### src/rtl/text_pixel_compositor.sv
// Text-mode colour stage: attribute blink, hardware cursor and palette lookup
// in a 2-cycle pipeline, with hsync/vsync delayed to stay aligned with RGB.
module text_pixel_compositor #(
    parameter int CHANNEL_BITS     = 1,
    parameter int COLOR_INDEX_BITS = 3,
    parameter int TEXTCOLS_BITS    = 7,
    parameter int TEXTROWS_BITS    = 6,
    parameter int CHARHEIGHT_BITS  = 4,
    parameter int BLINK_FRAMES     = 32
) (
    input  logic                        clk,
    input  logic                        reset,
    input  logic                        hsync_in,
    input  logic                        vsync_in,
    input  logic                        drawing,
    input  logic [TEXTCOLS_BITS-1:0]    xtext,
    input  logic [TEXTROWS_BITS-1:0]    ytext,
    input  logic [CHARHEIGHT_BITS-1:0]  ychar,
    input  logic                        pixel,
    input  logic [COLOR_INDEX_BITS-1:0] foreground,
    input  logic [COLOR_INDEX_BITS-1:0] background,
    input  logic                        blink,
    input  logic                        cursor_enable,
    input  logic [TEXTCOLS_BITS-1:0]    cursor_x,
    input  logic [TEXTROWS_BITS-1:0]    cursor_y,
    input  logic [CHARHEIGHT_BITS-1:0]  cursor_start,
    input  logic [CHARHEIGHT_BITS-1:0]  cursor_end,
    input  logic                        pal_we,
    input  logic [COLOR_INDEX_BITS-1:0] pal_addr,
    input  logic [3*CHANNEL_BITS-1:0]   pal_data,
    output logic                        hsync_out,
    output logic                        vsync_out,
    output logic [CHANNEL_BITS-1:0]     red,
    output logic [CHANNEL_BITS-1:0]     green,
    output logic [CHANNEL_BITS-1:0]     blue,
    output logic                        blink_phase,
    output logic                        frame_tick
);
    localparam int PAL_N = 1 << COLOR_INDEX_BITS;
    localparam int PAL_W = 3 * CHANNEL_BITS;
    localparam int CNT_W = $clog2(BLINK_FRAMES);
    localparam logic [CNT_W-1:0] CNT_MAX  = CNT_W'(BLINK_FRAMES - 1);
    localparam logic [CNT_W-1:0] CNT_HALF = CNT_W'(BLINK_FRAMES / 2);

    // Default entry i: each channel is a replicated bit of the index, {b,g,r}.
    function automatic logic [PAL_W-1:0] pal_default(input int i);
        return {{CHANNEL_BITS{i[2]}}, {CHANNEL_BITS{i[1]}}, {CHANNEL_BITS{i[0]}}};
    endfunction

    logic [PAL_W-1:0]            r_pal [PAL_N];
    logic                        r_vs_prev;
    logic                        r_frame_tick;
    logic                        r_blink_phase;
    logic [CNT_W-1:0]            r_cnt;
    logic                        r_s1_draw;
    logic                        r_s1_hs;
    logic                        r_s1_vs;
    logic [COLOR_INDEX_BITS-1:0] r_s1_idx;
    logic [PAL_W-1:0]            r_rgb;
    logic                        r_hs;
    logic                        r_vs;

    logic                        w_fall;
    logic                        w_cursor_phase;
    logic                        w_lit;
    logic                        w_hit;
    logic                        w_sel;
    logic [COLOR_INDEX_BITS-1:0] w_idx;
    logic [PAL_W-1:0]            w_pal_rd;

    assign w_fall         = r_vs_prev & ~vsync_in;
    // Cursor blinks at twice the attribute rate: on for the first half of each period.
    assign w_cursor_phase = (r_cnt < CNT_HALF);
    assign w_lit          = pixel & (~blink | r_blink_phase);
    assign w_hit          = cursor_enable & (xtext == cursor_x) & (ytext == cursor_y)
                          & (cursor_start <= ychar) & (ychar <= cursor_end);
    assign w_sel          = w_lit ^ (w_hit & w_cursor_phase);
    assign w_idx          = w_sel ? foreground : background;
    assign w_pal_rd       = r_pal[r_s1_idx];

    always_ff @(posedge clk or posedge reset) begin
        if (reset) begin
            r_vs_prev     <= 1'b0;
            r_frame_tick  <= 1'b0;
            r_blink_phase <= 1'b1;
            r_cnt         <= '0;
        end else begin
            r_vs_prev    <= vsync_in;
            r_frame_tick <= w_fall;
            if (w_fall) begin
                if (r_cnt == CNT_MAX) begin
                    r_cnt         <= '0;
                    r_blink_phase <= ~r_blink_phase;
                end else begin
                    r_cnt <= r_cnt + 1'b1;
                end
            end
        end
    end

    // Write lands on the edge; a same-edge read in stage 2 still sees the old entry.
    always_ff @(posedge clk or posedge reset) begin
        if (reset) begin
            for (int i = 0; i < PAL_N; i++) r_pal[i] <= pal_default(i);
        end else if (pal_we) begin
            r_pal[pal_addr] <= pal_data;
        end
    end

    always_ff @(posedge clk or posedge reset) begin
        if (reset) begin
            r_s1_draw <= 1'b0;
            r_s1_hs   <= 1'b0;
            r_s1_vs   <= 1'b0;
            r_s1_idx  <= '0;
            r_rgb     <= '0;
            r_hs      <= 1'b0;
            r_vs      <= 1'b0;
        end else begin
            r_s1_draw <= drawing;
            r_s1_hs   <= hsync_in;
            r_s1_vs   <= vsync_in;
            r_s1_idx  <= w_idx;
            r_rgb     <= r_s1_draw ? w_pal_rd : '0;
            r_hs      <= r_s1_hs;
            r_vs      <= r_s1_vs;
        end
    end

    assign red         = r_rgb[CHANNEL_BITS-1:0];
    assign green       = r_rgb[2*CHANNEL_BITS-1:CHANNEL_BITS];
    assign blue        = r_rgb[3*CHANNEL_BITS-1:2*CHANNEL_BITS];
    assign hsync_out   = r_hs;
    assign vsync_out   = r_vs;
    assign blink_phase = r_blink_phase;
    assign frame_tick  = r_frame_tick;
endmodule

### config.mk
export PLATFORM = asap7
export DESIGN_NAME = text_pixel_compositor
export DESIGN_NICKNAME = d
export VERILOG_FILES = /design/src/rtl/text_pixel_compositor.sv
export SDC_FILE = /design/constraint.sdc
export NUM_CORES = 1
export LEC_CHECK = 0
export BUFFER_PORTS_ARGS = -buffer_cell BUFx3_ASAP7_75t_R
export CAP_MARGIN = 0
export CORE_MARGIN = 1.5
export CORE_UTILIZATION = 58
export CORNER = TC
export CTS_CLUSTER_DIAMETER = 15
export DETAILED_ROUTE_END_ITERATION = 7
export PLACE_DENSITY = 0.92
export SLEW_MARGIN = 0
export SYNTH_ARGS = -nofsm -noshare
export SYNTH_HDL_FRONTEND = slang
export SYNTH_SLANG_ARGS = --single-unit
### constraint.sdc
# times in ps, capacitances in fF
create_clock -name clk -period 610 [get_ports clk]
set_input_delay 30.5 -clock clk [delete_from_list [all_inputs] [get_ports clk]]
set_output_delay 30.5 -clock clk [all_outputs]
set_load 5 [all_outputs]
==> reports/qor.txt, run 1 <==
M4 routed WL -> 94 um
First-pass GRT wire length -> 1080 um
Worst setup path endpoint -> r_s1_idx[2]
Leak -> 29.0 nW
Maxcap violations -> 0
Core Rows -> 28
Post-CTS Setup Bufs -> 0
DR vias/cell -> 6.04
CTS Root Buffer Type -> BUFx2
Clock tree from TritonCTS -> done
Tcrit/Tclk final -> 46.4%
Worst setup SP type -> flop
Wire length on M2 -> 215 um
Most Crowded Layer GR -> M2
Initial Util -> 59.3%
Worst setup margin -> 327 ps
Synthesized area per cell -> 0.139 um2
Layout area overhead -> 29.3%
DP Area -> 43.1 um2
Sequential area share after synthesis -> 46.3%
Min-delay worst type -> input pin to flop
Worst-Skew Late Latency -> 53 ps
Final setup vio count -> 0
M3 WL -> 292 um
Antenna cell count -> 0
Flop-to-flop setup slack -> 327 ps
Post-route antenna net violation count -> 0
Total number of vias -> 2556
Vias in the first global route -> 2553
Starting DRT DRC Count -> 60
Fillcell total -> 307
Critical Path Source -> r_cnt[4]
Maximum vdd ir drop -> 1.54 mV
Asr flop ratio synth -> 100%
RePlAce Congestion -> 0.564
Share of cells above drive strength 1 -> 39.8%
Largest net degree at the start of global routing -> 43
CORE AREA -> 58.0 um2
Worst-Margin Slew -> 210 ps
Critical Path RT -> 660 ps
Yosys warns -> 1
Crit end category -> flop
Die Ht -> 10.7 um
Fin. Hold Viols -> 0
Pwr dens -> 5320 nW/um2
Inserted Clock Buffers -> 5
Synth top area share -> 46.3%
CP Max Fanout -> 9
Fin Clk Skew -> 5.45 ps
Crit Path Class -> flop to flop
Count of input and output buffers -> 65
I/O Pins -> 66
Cell Area, Synth -> 34.4 um2
Setup slack at placement -> 331 ps
Critical path arrival -> 333 ps
Die extent in x -> 10.7 um
M3 usage -> 13.9%
Slew Limit Fails -> 0
Total global routing overflow -> 0
DRC -> 0
Routing usage on M4 -> 3.98%
Routed wire length -> 642 um
Die footprint -> 114 um2
Run status -> finished clean
FMAX -> 3540 MHz
Reg2reg end -> r_s1_idx[2]
CTS clock-pin slew for the worst setup and hold paths -> 36 ps
DP HPWL -> 530 um
Area contributors post-synth -> DFFASRHQNx1 46%, NAND2x1 11%, OA21x2 7.1%
Clk sink count -> 42
Pwr Total -> 0.236 mW
Synth area leader -> DFFASRHQNx1
Pre-Repair DR Iteration Count -> 3
Worst r2r src -> r_cnt[4]
Distinct cell type count after synthesis -> 24
H-Tree Level Count -> 2
Mapped Cells -> 247
Min-delay src -> vsync_in
CTS max path bufs -> 2
Max-slew headroom -> 34.4%
Setup TNS -> 0 ps
Worst r2r path cells -> 6
Register bit count reported by yosys -> 42
Top_reg_cell synth -> DFFASRHQNx1
Final net count -> 425
RSZ-0062 raised after global routing -> no
Wire per inst -> 1.52 um
Cell Count, Final, Fillers Out -> 423
Design area -> 44.4 um2
Tmin final -> 283 ps
Gr usage total -> 7.25%
M2 Resource Use GR -> 14.6%
Dpl cells -> 404
==> critical path, stage by stage, from the launching register on <==
cell,delay [ps]
DFFASRHQNx1,71
AND2x2,26
OAI21x1,10
OR4x1,37
OR4x1,61
OA211x2,45
OR3x1,29
==> flip-flops by register name, indices dropped and copies added, names as in the netlist <==
name	count
r_pal	24
r_cnt	5
r_rgb	3
r_s1_idx	3
blink_phase	1
frame_tick	1
hsync_out	1
r_s1_draw	1
r_s1_hs	1
r_s1_vs	1
vsync_out	1
==> cell usage in the layout (no fill, tap or decap), types with 3 or more instances in the layout <==
| cell type | count |
|---|---|
| BUFx3 | 65 |
| INVx1 | 46 |
| NAND2x1 | 45 |
| DFFASRHQNx1 | 42 |
| TIEHIx1 | 42 |
| OA21x2 | 24 |
| OR3x1 | 21 |
| OA211x2 | 20 |
| BUFx2 | 18 |
| AO22x1 | 7 |
| XOR2x2 | 5 |
| AND2x2 | 4 |
| OA222x2 | 4 |
| OAI21x1 | 3 |
| AND3x1 | 3 |
| OR4x1 | 3 |
| AOI211x1 | 3 |
==> cell type report <==
cell class,count,area (um2),area share (%)
multi-input combinational,151,15.8,35.7
clock buffer,7,0.510,1.15
sequential,42,15.9,35.8
tie,42,1.84,4.13
tap,56,1.63,3.67
timing repair buffer,76,6.49,14.6
clock inverter,1,0.0729,0.164
inverter,48,2.13,4.79
==> routing by layer <==
layer,vias to the layer above,part of all wire (%)
M6,0,0
M5,0,6.2
M7,-,0
M4,30,15
M3,168,45
M2,1337,33
M1,1021,-
==> through the flow <==
| stage | hold slack (ps) | utilization (%) |
|---|---|---|
| final | 6.89 | 76.7 |
| after global routing | 3.66 | 76.7 |
| after CTS | 0.144 | 76.3 |
| after detailed placement | 34.7 | 74.3 |
| after global placement | 34.6 | 74.3 |
| after floorplan | 20.1 | - |
==> what timing repair did <==
action / CTS / global route
hold endpoints to repair: 13 / 10
gates resized for setup: 0 / 0
hold buffers: 8 / 3
==> kinds of logic (layout without fill, tap and decap cells) <==
family	after synthesis	after routing	synth area share, %
other cells	1	42	0.127
flops	42	42	46.3
compound gates	65	65	22.6
xor+xnor	7	7	3.27
simple gates	79	79	20.2
buf+inv	53	132	7.42
==> cell usage after synthesis, types with 4 or more instances <==
library cell,instances
XOR2x2,5
AO22x1,7
OA222x2,4
OR3x1,21
OA21x2,24
BUFx2,4
INVx1,47
DFFASRHQNx1,42
OA211x2,20
NAND2x1,45
AND2x2,4
==> power breakdown <==
part	leakage (nW)	internal [mW]	switching, mW
clock	0.554	0.0122	0.0247
sequential	7.79	0.0972	0.0179
combinational	20.6	0.0497	0.0346
total	29.0	0.159	0.0771
==> worst min path at each step <==
stage	end	slack [ps]	cells after the start
after floorplan	r_s1_draw	20	0
after global placement	r_s1_hs	35	1
after detailed placement	r_s1_hs	35	1
after CTS	r_pal[21]	0.1	2
after global routing	r_s1_vs	4	3
final	r_s1_vs	7	3
Note: power is estimated with default switching activity, not from simulation.
==> run 2, diff against run 1 <==
Settings changed: CORE_UTILIZATION 58 to 54, PLACE_DENSITY 0.92 to 0.87.
Clock period 610 ps to 270 ps, I/O delays scaled along.
==> reports/qor.txt, run 2 (same netlist as run 1, synthesis figures left out) <==
Run status -> finished, violations left
Failing checks -> negative hold slack
CTS max path bufs -> 2 (unchanged)
Crit end category -> flop
RePlAce Congestion -> 0.554 (-1.9%)
Final net count -> 438 (+3.1%)
Reg2reg end -> r_s1_idx[2]
Maxcap violations -> 0 (unchanged)
Clk sink count -> 42 (unchanged)
CORE AREA -> 62.2 um2 (+7.2%)
Largest net degree at the start of global routing -> 35 (-19%)
Max FFs per register -> 24 (unchanged)
Die footprint -> 120 um2 (+5.3%)
Min-delay worst type -> input pin to async pin
DR vias/cell -> 6.06 (+0.28%)
Total global routing overflow -> 0 (unchanged)
Antenna cell count -> 0 (unchanged)
Routed wire length -> 695 um (+8.3%)
Gr usage total -> 7.18% (-0.062 points)
Count of input and output buffers -> 65 (unchanged)
Worst r2r path cells -> 7 (+1)
FMAX -> 3710 MHz (+5.0%)
CTS Root Buffer Type -> BUFx2
Tcrit/Tclk final -> 99.7% (+53 points)
Worst r2r src -> r_cnt[4]
Wire per inst -> 1.59 um (+4.5%)
Most common cell after layout, fill and taps aside -> BUFx3
Pwr dens -> 12000 nW/um2 (+130%)
Maximum vdd ir drop -> 3.26 mV (+110%)
Total number of vias -> 2654 (+3.8%)
Biggest regs -> r_pal: 24 flops, r_cnt: 5 flops
Crit Path Class -> flop to flop
Final setup vio count -> 0 (unchanged)
Leak -> 30.2 nW (+4.4%)
Layout area overhead -> 33.2%
Pre-Repair DR Iteration Count -> 2 (-1)
I/O Pins -> 66 (unchanged)
Vias in the first global route -> 2629 (+3.0%)
Worst-Skew Late Latency -> 57 ps (+4 ps)
CP Max Fanout -> 7 (-2)
Core Rows -> 29 (+3.6%)
Setup TNS -> 0 ps (unchanged)
Fin Clk Skew -> 7.28 ps (+1.83 ps)
Worst-Margin Slew -> 167 ps (-43.2 ps)
Post-route antenna net violation count -> 0 (unchanged)
Tmin final -> 269 ps (-13.4 ps)
H-Tree Level Count -> 2 (unchanged)
Critical Path RT -> 309 ps (-351 ps)
Slew Limit Fails -> 0 (unchanged)
Max-slew headroom -> 47.9% (+14 points)
Commonest cells after routing, fill and taps aside -> 69 x BUFx3, 46 x INVx1, 45 x NAND2x1
DP HPWL -> 564 um (+6.5%)
Post-CTS Setup Bufs -> 0 (unchanged)
First-pass GRT wire length -> 1150 um (+7.1%)
Cts repair resizes -> 0 (unchanged)
Worst setup SP type -> flop
Initial Util -> 55.3% (-4.0 points)
Worst hold margin -> -1.22 ps (-8.11 ps)
Die extent in x -> 11.0 um (+2.6%)
Clock tree from TritonCTS -> done
CTS clock-pin slew for the worst setup and hold paths -> 44 ps (+8 ps)
Critical path arrival -> 308 ps (-24 ps)
Starting DRT DRC Count -> 38 (-37%)
Inserted Clock Buffers -> 5 (unchanged)
Fin. Hold Viols -> 2 (+2)
DRC -> 0 (unchanged)
Die Ht -> 11.0 um (+2.6%)
RSZ-0062 raised after global routing -> yes
Pwr Total -> 0.549 mW (+130%)
Reg with most FFs -> r_pal
Flop-to-flop setup slack -> 0.7 ps (-327 ps)
Share of cells above drive strength 1 -> 41.8% (+2.1 points)
-- run 2: area by class of cell --
cell class	count	area (um2)
clock buffer	5	0.365
clock inverter	3	0.496
fill	316	16.4
inverter	48	2.13
multi-input combinational	151	15.8
sequential	42	15.9
tap	58	1.69
tie	42	1.84
timing repair buffer	89	7.49
-- run 2: stage by stage --
| step | area [um2] | instances | util [%] | hold slack [ps] | worst slack [ps] |
|---|---|---|---|---|---|
| after CTS | 45.7 | 437 | 73.5 | 0.127 | 2.41 |
| after global routing | 45.8 | 438 | 73.7 | 0.0884 | -9.24 |
| after floorplan | 36.2 | 288 | - | 3.12 | 8.60 |
| final | 45.8 | 438 | 73.7 | -1.22 | 0.685 |
| after detailed placement | 43.5 | 410 | 69.9 | 17.6 | 5.85 |
| after global placement | 43.5 | 410 | 69.9 | 17.5 | 12.4 |
-- run 2: worst max-delay path, stage by stage, from the launching register on --
cell and delay [ps]:
DFFASRHQNx1 67, AND2x2 25, OAI21x1 10, OR4x1 32, OR4x1 50, BUFx3 31
AOI211x1 15, OR3x1 19
-- run 2: where the power goes --
part           leakage, nW  switching [mW]  internal [mW]
registers             7.79          0.0329          0.219
logic                 21.7          0.0872          0.117
clock network        0.688          0.0671         0.0255
-- run 2: routing by layer --
layer	wire length, um	GRT usage [%]	vias to the layer above
M2	218	13.6	1406
M1	-	-	1047
M7	0	0	-
M3	346	14.7	165
M6	0	0	0
M5	41	3.22	0
M4	89	3.71	36
-- run 2: worst max path at each step --
stage / from / to
floorplan: r_cnt[4] / r_s1_idx[0]
finish: r_cnt[4] / r_s1_idx[2]
global placement: r_cnt[4] / r_s1_idx[2]
detailed placement: r_cnt[4] / r_s1_idx[2]
CTS: r_cnt[4] / r_s1_idx[2]
global route: r_cnt[4] / r_s1_idx[2]
-- run 2: timing repair --
item / 4_1_cts / 5_1_grt
pin swaps: 4 / 2
hold buffers: 19 / 1
endpoints found under the setup margin: 3 / 3
hold endpoints to repair: 51 / 1
==> run 3, diff against run 2 <==
Settings changed: CORE_ASPECT_RATIO set to 0.8, SLEW_MARGIN 0 to 30.
==> reports/qor.txt, run 3 (same netlist as run 1, synthesis figures left out) <==
Flop-to-flop setup slack -> 6 ps (+5 ps)
I/O Pins -> 66 (unchanged)
Die extent in x -> 11.9 um (+8.6%)
Crit Path Class -> flop to flop
Layout area overhead -> 32.5%
Setup TNS -> 0 ps (unchanged)
Maximum vdd ir drop -> 4.13 mV (+27%)
Worst setup path endpoint -> r_s1_idx[0]
Count of input and output buffers -> 65 (unchanged)
Commonest cells after routing, fill and taps aside -> 70 x BUFx3, 46 x INVx1, 45 x NAND2x1
Fin Clk Skew -> 5.37 ps (-1.91 ps)
Tcrit/Tclk final -> 97.7% (-2.0 points)
Total global routing overflow -> 0 (unchanged)
DRC -> 0 (unchanged)
Maxcap violations -> 0 (unchanged)
Pwr Total -> 0.567 mW (+3.3%)
Die Ht -> 10.1 um (-7.7%)
Critical Path RT -> 309 ps (about the same)
Critical path arrival -> 303 ps (-6 ps)
Clk sink count -> 42 (unchanged)
Worst setup SP type -> flop
CTS Root Buffer Type -> BUFx2
Total number of vias -> 2623 (-1.2%)
Final setup vio count -> 0 (unchanged)
Tmin final -> 264 ps (-5.43 ps)
CTS clock-pin slew for the worst setup and hold paths -> 37 ps (-8 ps)
Crit end category -> flop
Largest net degree at the start of global routing -> 35 (unchanged)
Inserted Clock Buffers -> 5 (unchanged)
Wire per inst -> 1.62 um (+1.9%)
Leak -> 30.5 nW (+1.0%)
Worst r2r path cells -> 7 (unchanged)
Most common cell after layout, fill and taps aside -> BUFx3
Clock tree from TritonCTS -> done
Min-delay worst type -> input pin to flop
Worst hold margin -> 3.89 ps (+5.11 ps)
Worst-Margin Slew -> 170 ps (+3.15 ps)
Fillcell total -> 348 (+10%)
Fin. Hold Viols -> 0 (-2)
Biggest regs -> r_pal: 24 flops, r_cnt: 5 flops
Max FFs per register -> 24 (unchanged)
RSZ-0062 raised after global routing -> no
Initial Util -> 57.5% (+2.2 points)
Max-slew headroom -> 47.0% (-0.98 points)
H-Tree Level Count -> 2 (unchanged)
FMAX -> 3790 MHz (+2.1%)
DP HPWL -> 554 um (-1.7%)
Antenna cell count -> 0 (unchanged)
CP Max Fanout -> 7 (unchanged)
CORE AREA -> 59.8 um2 (-3.8%)
DR vias/cell -> 6.10 (+0.67%)
Pre-Repair DR Iteration Count -> 3 (+1)
Post-route antenna net violation count -> 0 (unchanged)
Reg with most FFs -> r_pal
Worst setup margin -> 6.11 ps (+5.43 ps)
Reg2reg end -> r_s1_idx[0]
Starting DRT DRC Count -> 60 (+58%)
Pwr dens -> 12500 nW/um2 (+3.9%)
Die footprint -> 121 um2 (+0.25%)
Worst-Skew Late Latency -> 54 ps (-3 ps)
Slew Limit Fails -> 0 (unchanged)
First-pass GRT wire length -> 1120 um (-3.2%)
RePlAce Congestion -> 0.528 (-4.6%)
CTS max path bufs -> 2 (unchanged)
Share of cells above drive strength 1 -> 41.8% (unchanged)
Worst r2r src -> r_cnt[4]
Vias in the first global route -> 2436 (-7.3%)
Final net count -> 438 (unchanged)
Core Rows -> 25 (-14%)
Critical Path Source -> r_cnt[4]
Gr usage total -> 7.36% (+0.18 points)
Run status -> finished clean
Setup slack at placement -> 7.45 ps (+1.59 ps)
Routed wire length -> 695 um (unchanged)
Final Util -> 76.1% (+2.5 points)
==> run 3: how the worst min path moves through the flow <==
stage | startpoint | endpoint | slack [ps] | cells after the start
after global routing | hsync_in | r_s1_hs | 0.3 | 4
final | hsync_in | r_s1_hs | 4 | 4
after global placement | hsync_in | r_s1_hs | 18 | 1
after CTS | hsync_in | r_s1_hs | 3 | 4
after floorplan | drawing | r_s1_draw | 3 | 0
after detailed placement | drawing | r_s1_draw | 18 | 1
==> run 3: report_power, final <==
part / internal (mW) / switching (mW)
clock network: 0.0503 / 0.0559
logic: 0.120 / 0.0878
registers: 0.220 / 0.0340
total: 0.390 / 0.178
==> run 3: worst max-delay path, cell delays in order (launching register included) <==
cell	delay [ps]
DFFASRHQNx1	65
AND2x2	25
OAI21x1	10
OR4x1	32
OR4x1	52
BUFx3	31
AOI211x1	15
OR3x1	18
==> run 3: what timing repair did <==
item	in CTS	in global routing
endpoints found under the setup margin	1	2
hold buffers	19	0
setup buffers	0	1
hold endpoints to repair	49	0
pin swaps	1	4
gates resized for setup	0	0
gates cloned	0	0
==> run 3: metrics by stage <==
| step | instances | instance area [um2] |
|---|---|---|
| after global placement | 402 | 43.2 |
| after floorplan | 288 | 36.2 |
| after global routing | 430 | 45.5 |
| final | 430 | 45.5 |
| after detailed placement | 402 | 43.2 |
| after CTS | 429 | 45.4 |
==> run 3: layout make-up <==
| type | count | area [um2] | area share (%) |
|---|---|---|---|
| Inverter | 48 | 2.13 | 4.68 |
| Sequential cell | 42 | 15.9 | 35.0 |
| Multi-Input combinational cell | 151 | 15.8 | 34.8 |
| Clock buffer | 8 | 0.816 | 1.79 |
| Timing Repair Buffer | 89 | 7.51 | 16.5 |
| Tap cell | 50 | 1.46 | 3.20 |
| Tie cell | 42 | 1.84 | 4.04 |
==> run 3: layer usage <==
| layer | track usage [%] | wire length, um |
|---|---|---|
| M2 | 16.6 | 260 |
| M3 | 12.6 | 294 |
| M4 | 3.52 | 87 |
| M5 | 3.83 | 52 |
| M6 | 0 | 0 |
| M7 | 0 | 0 |
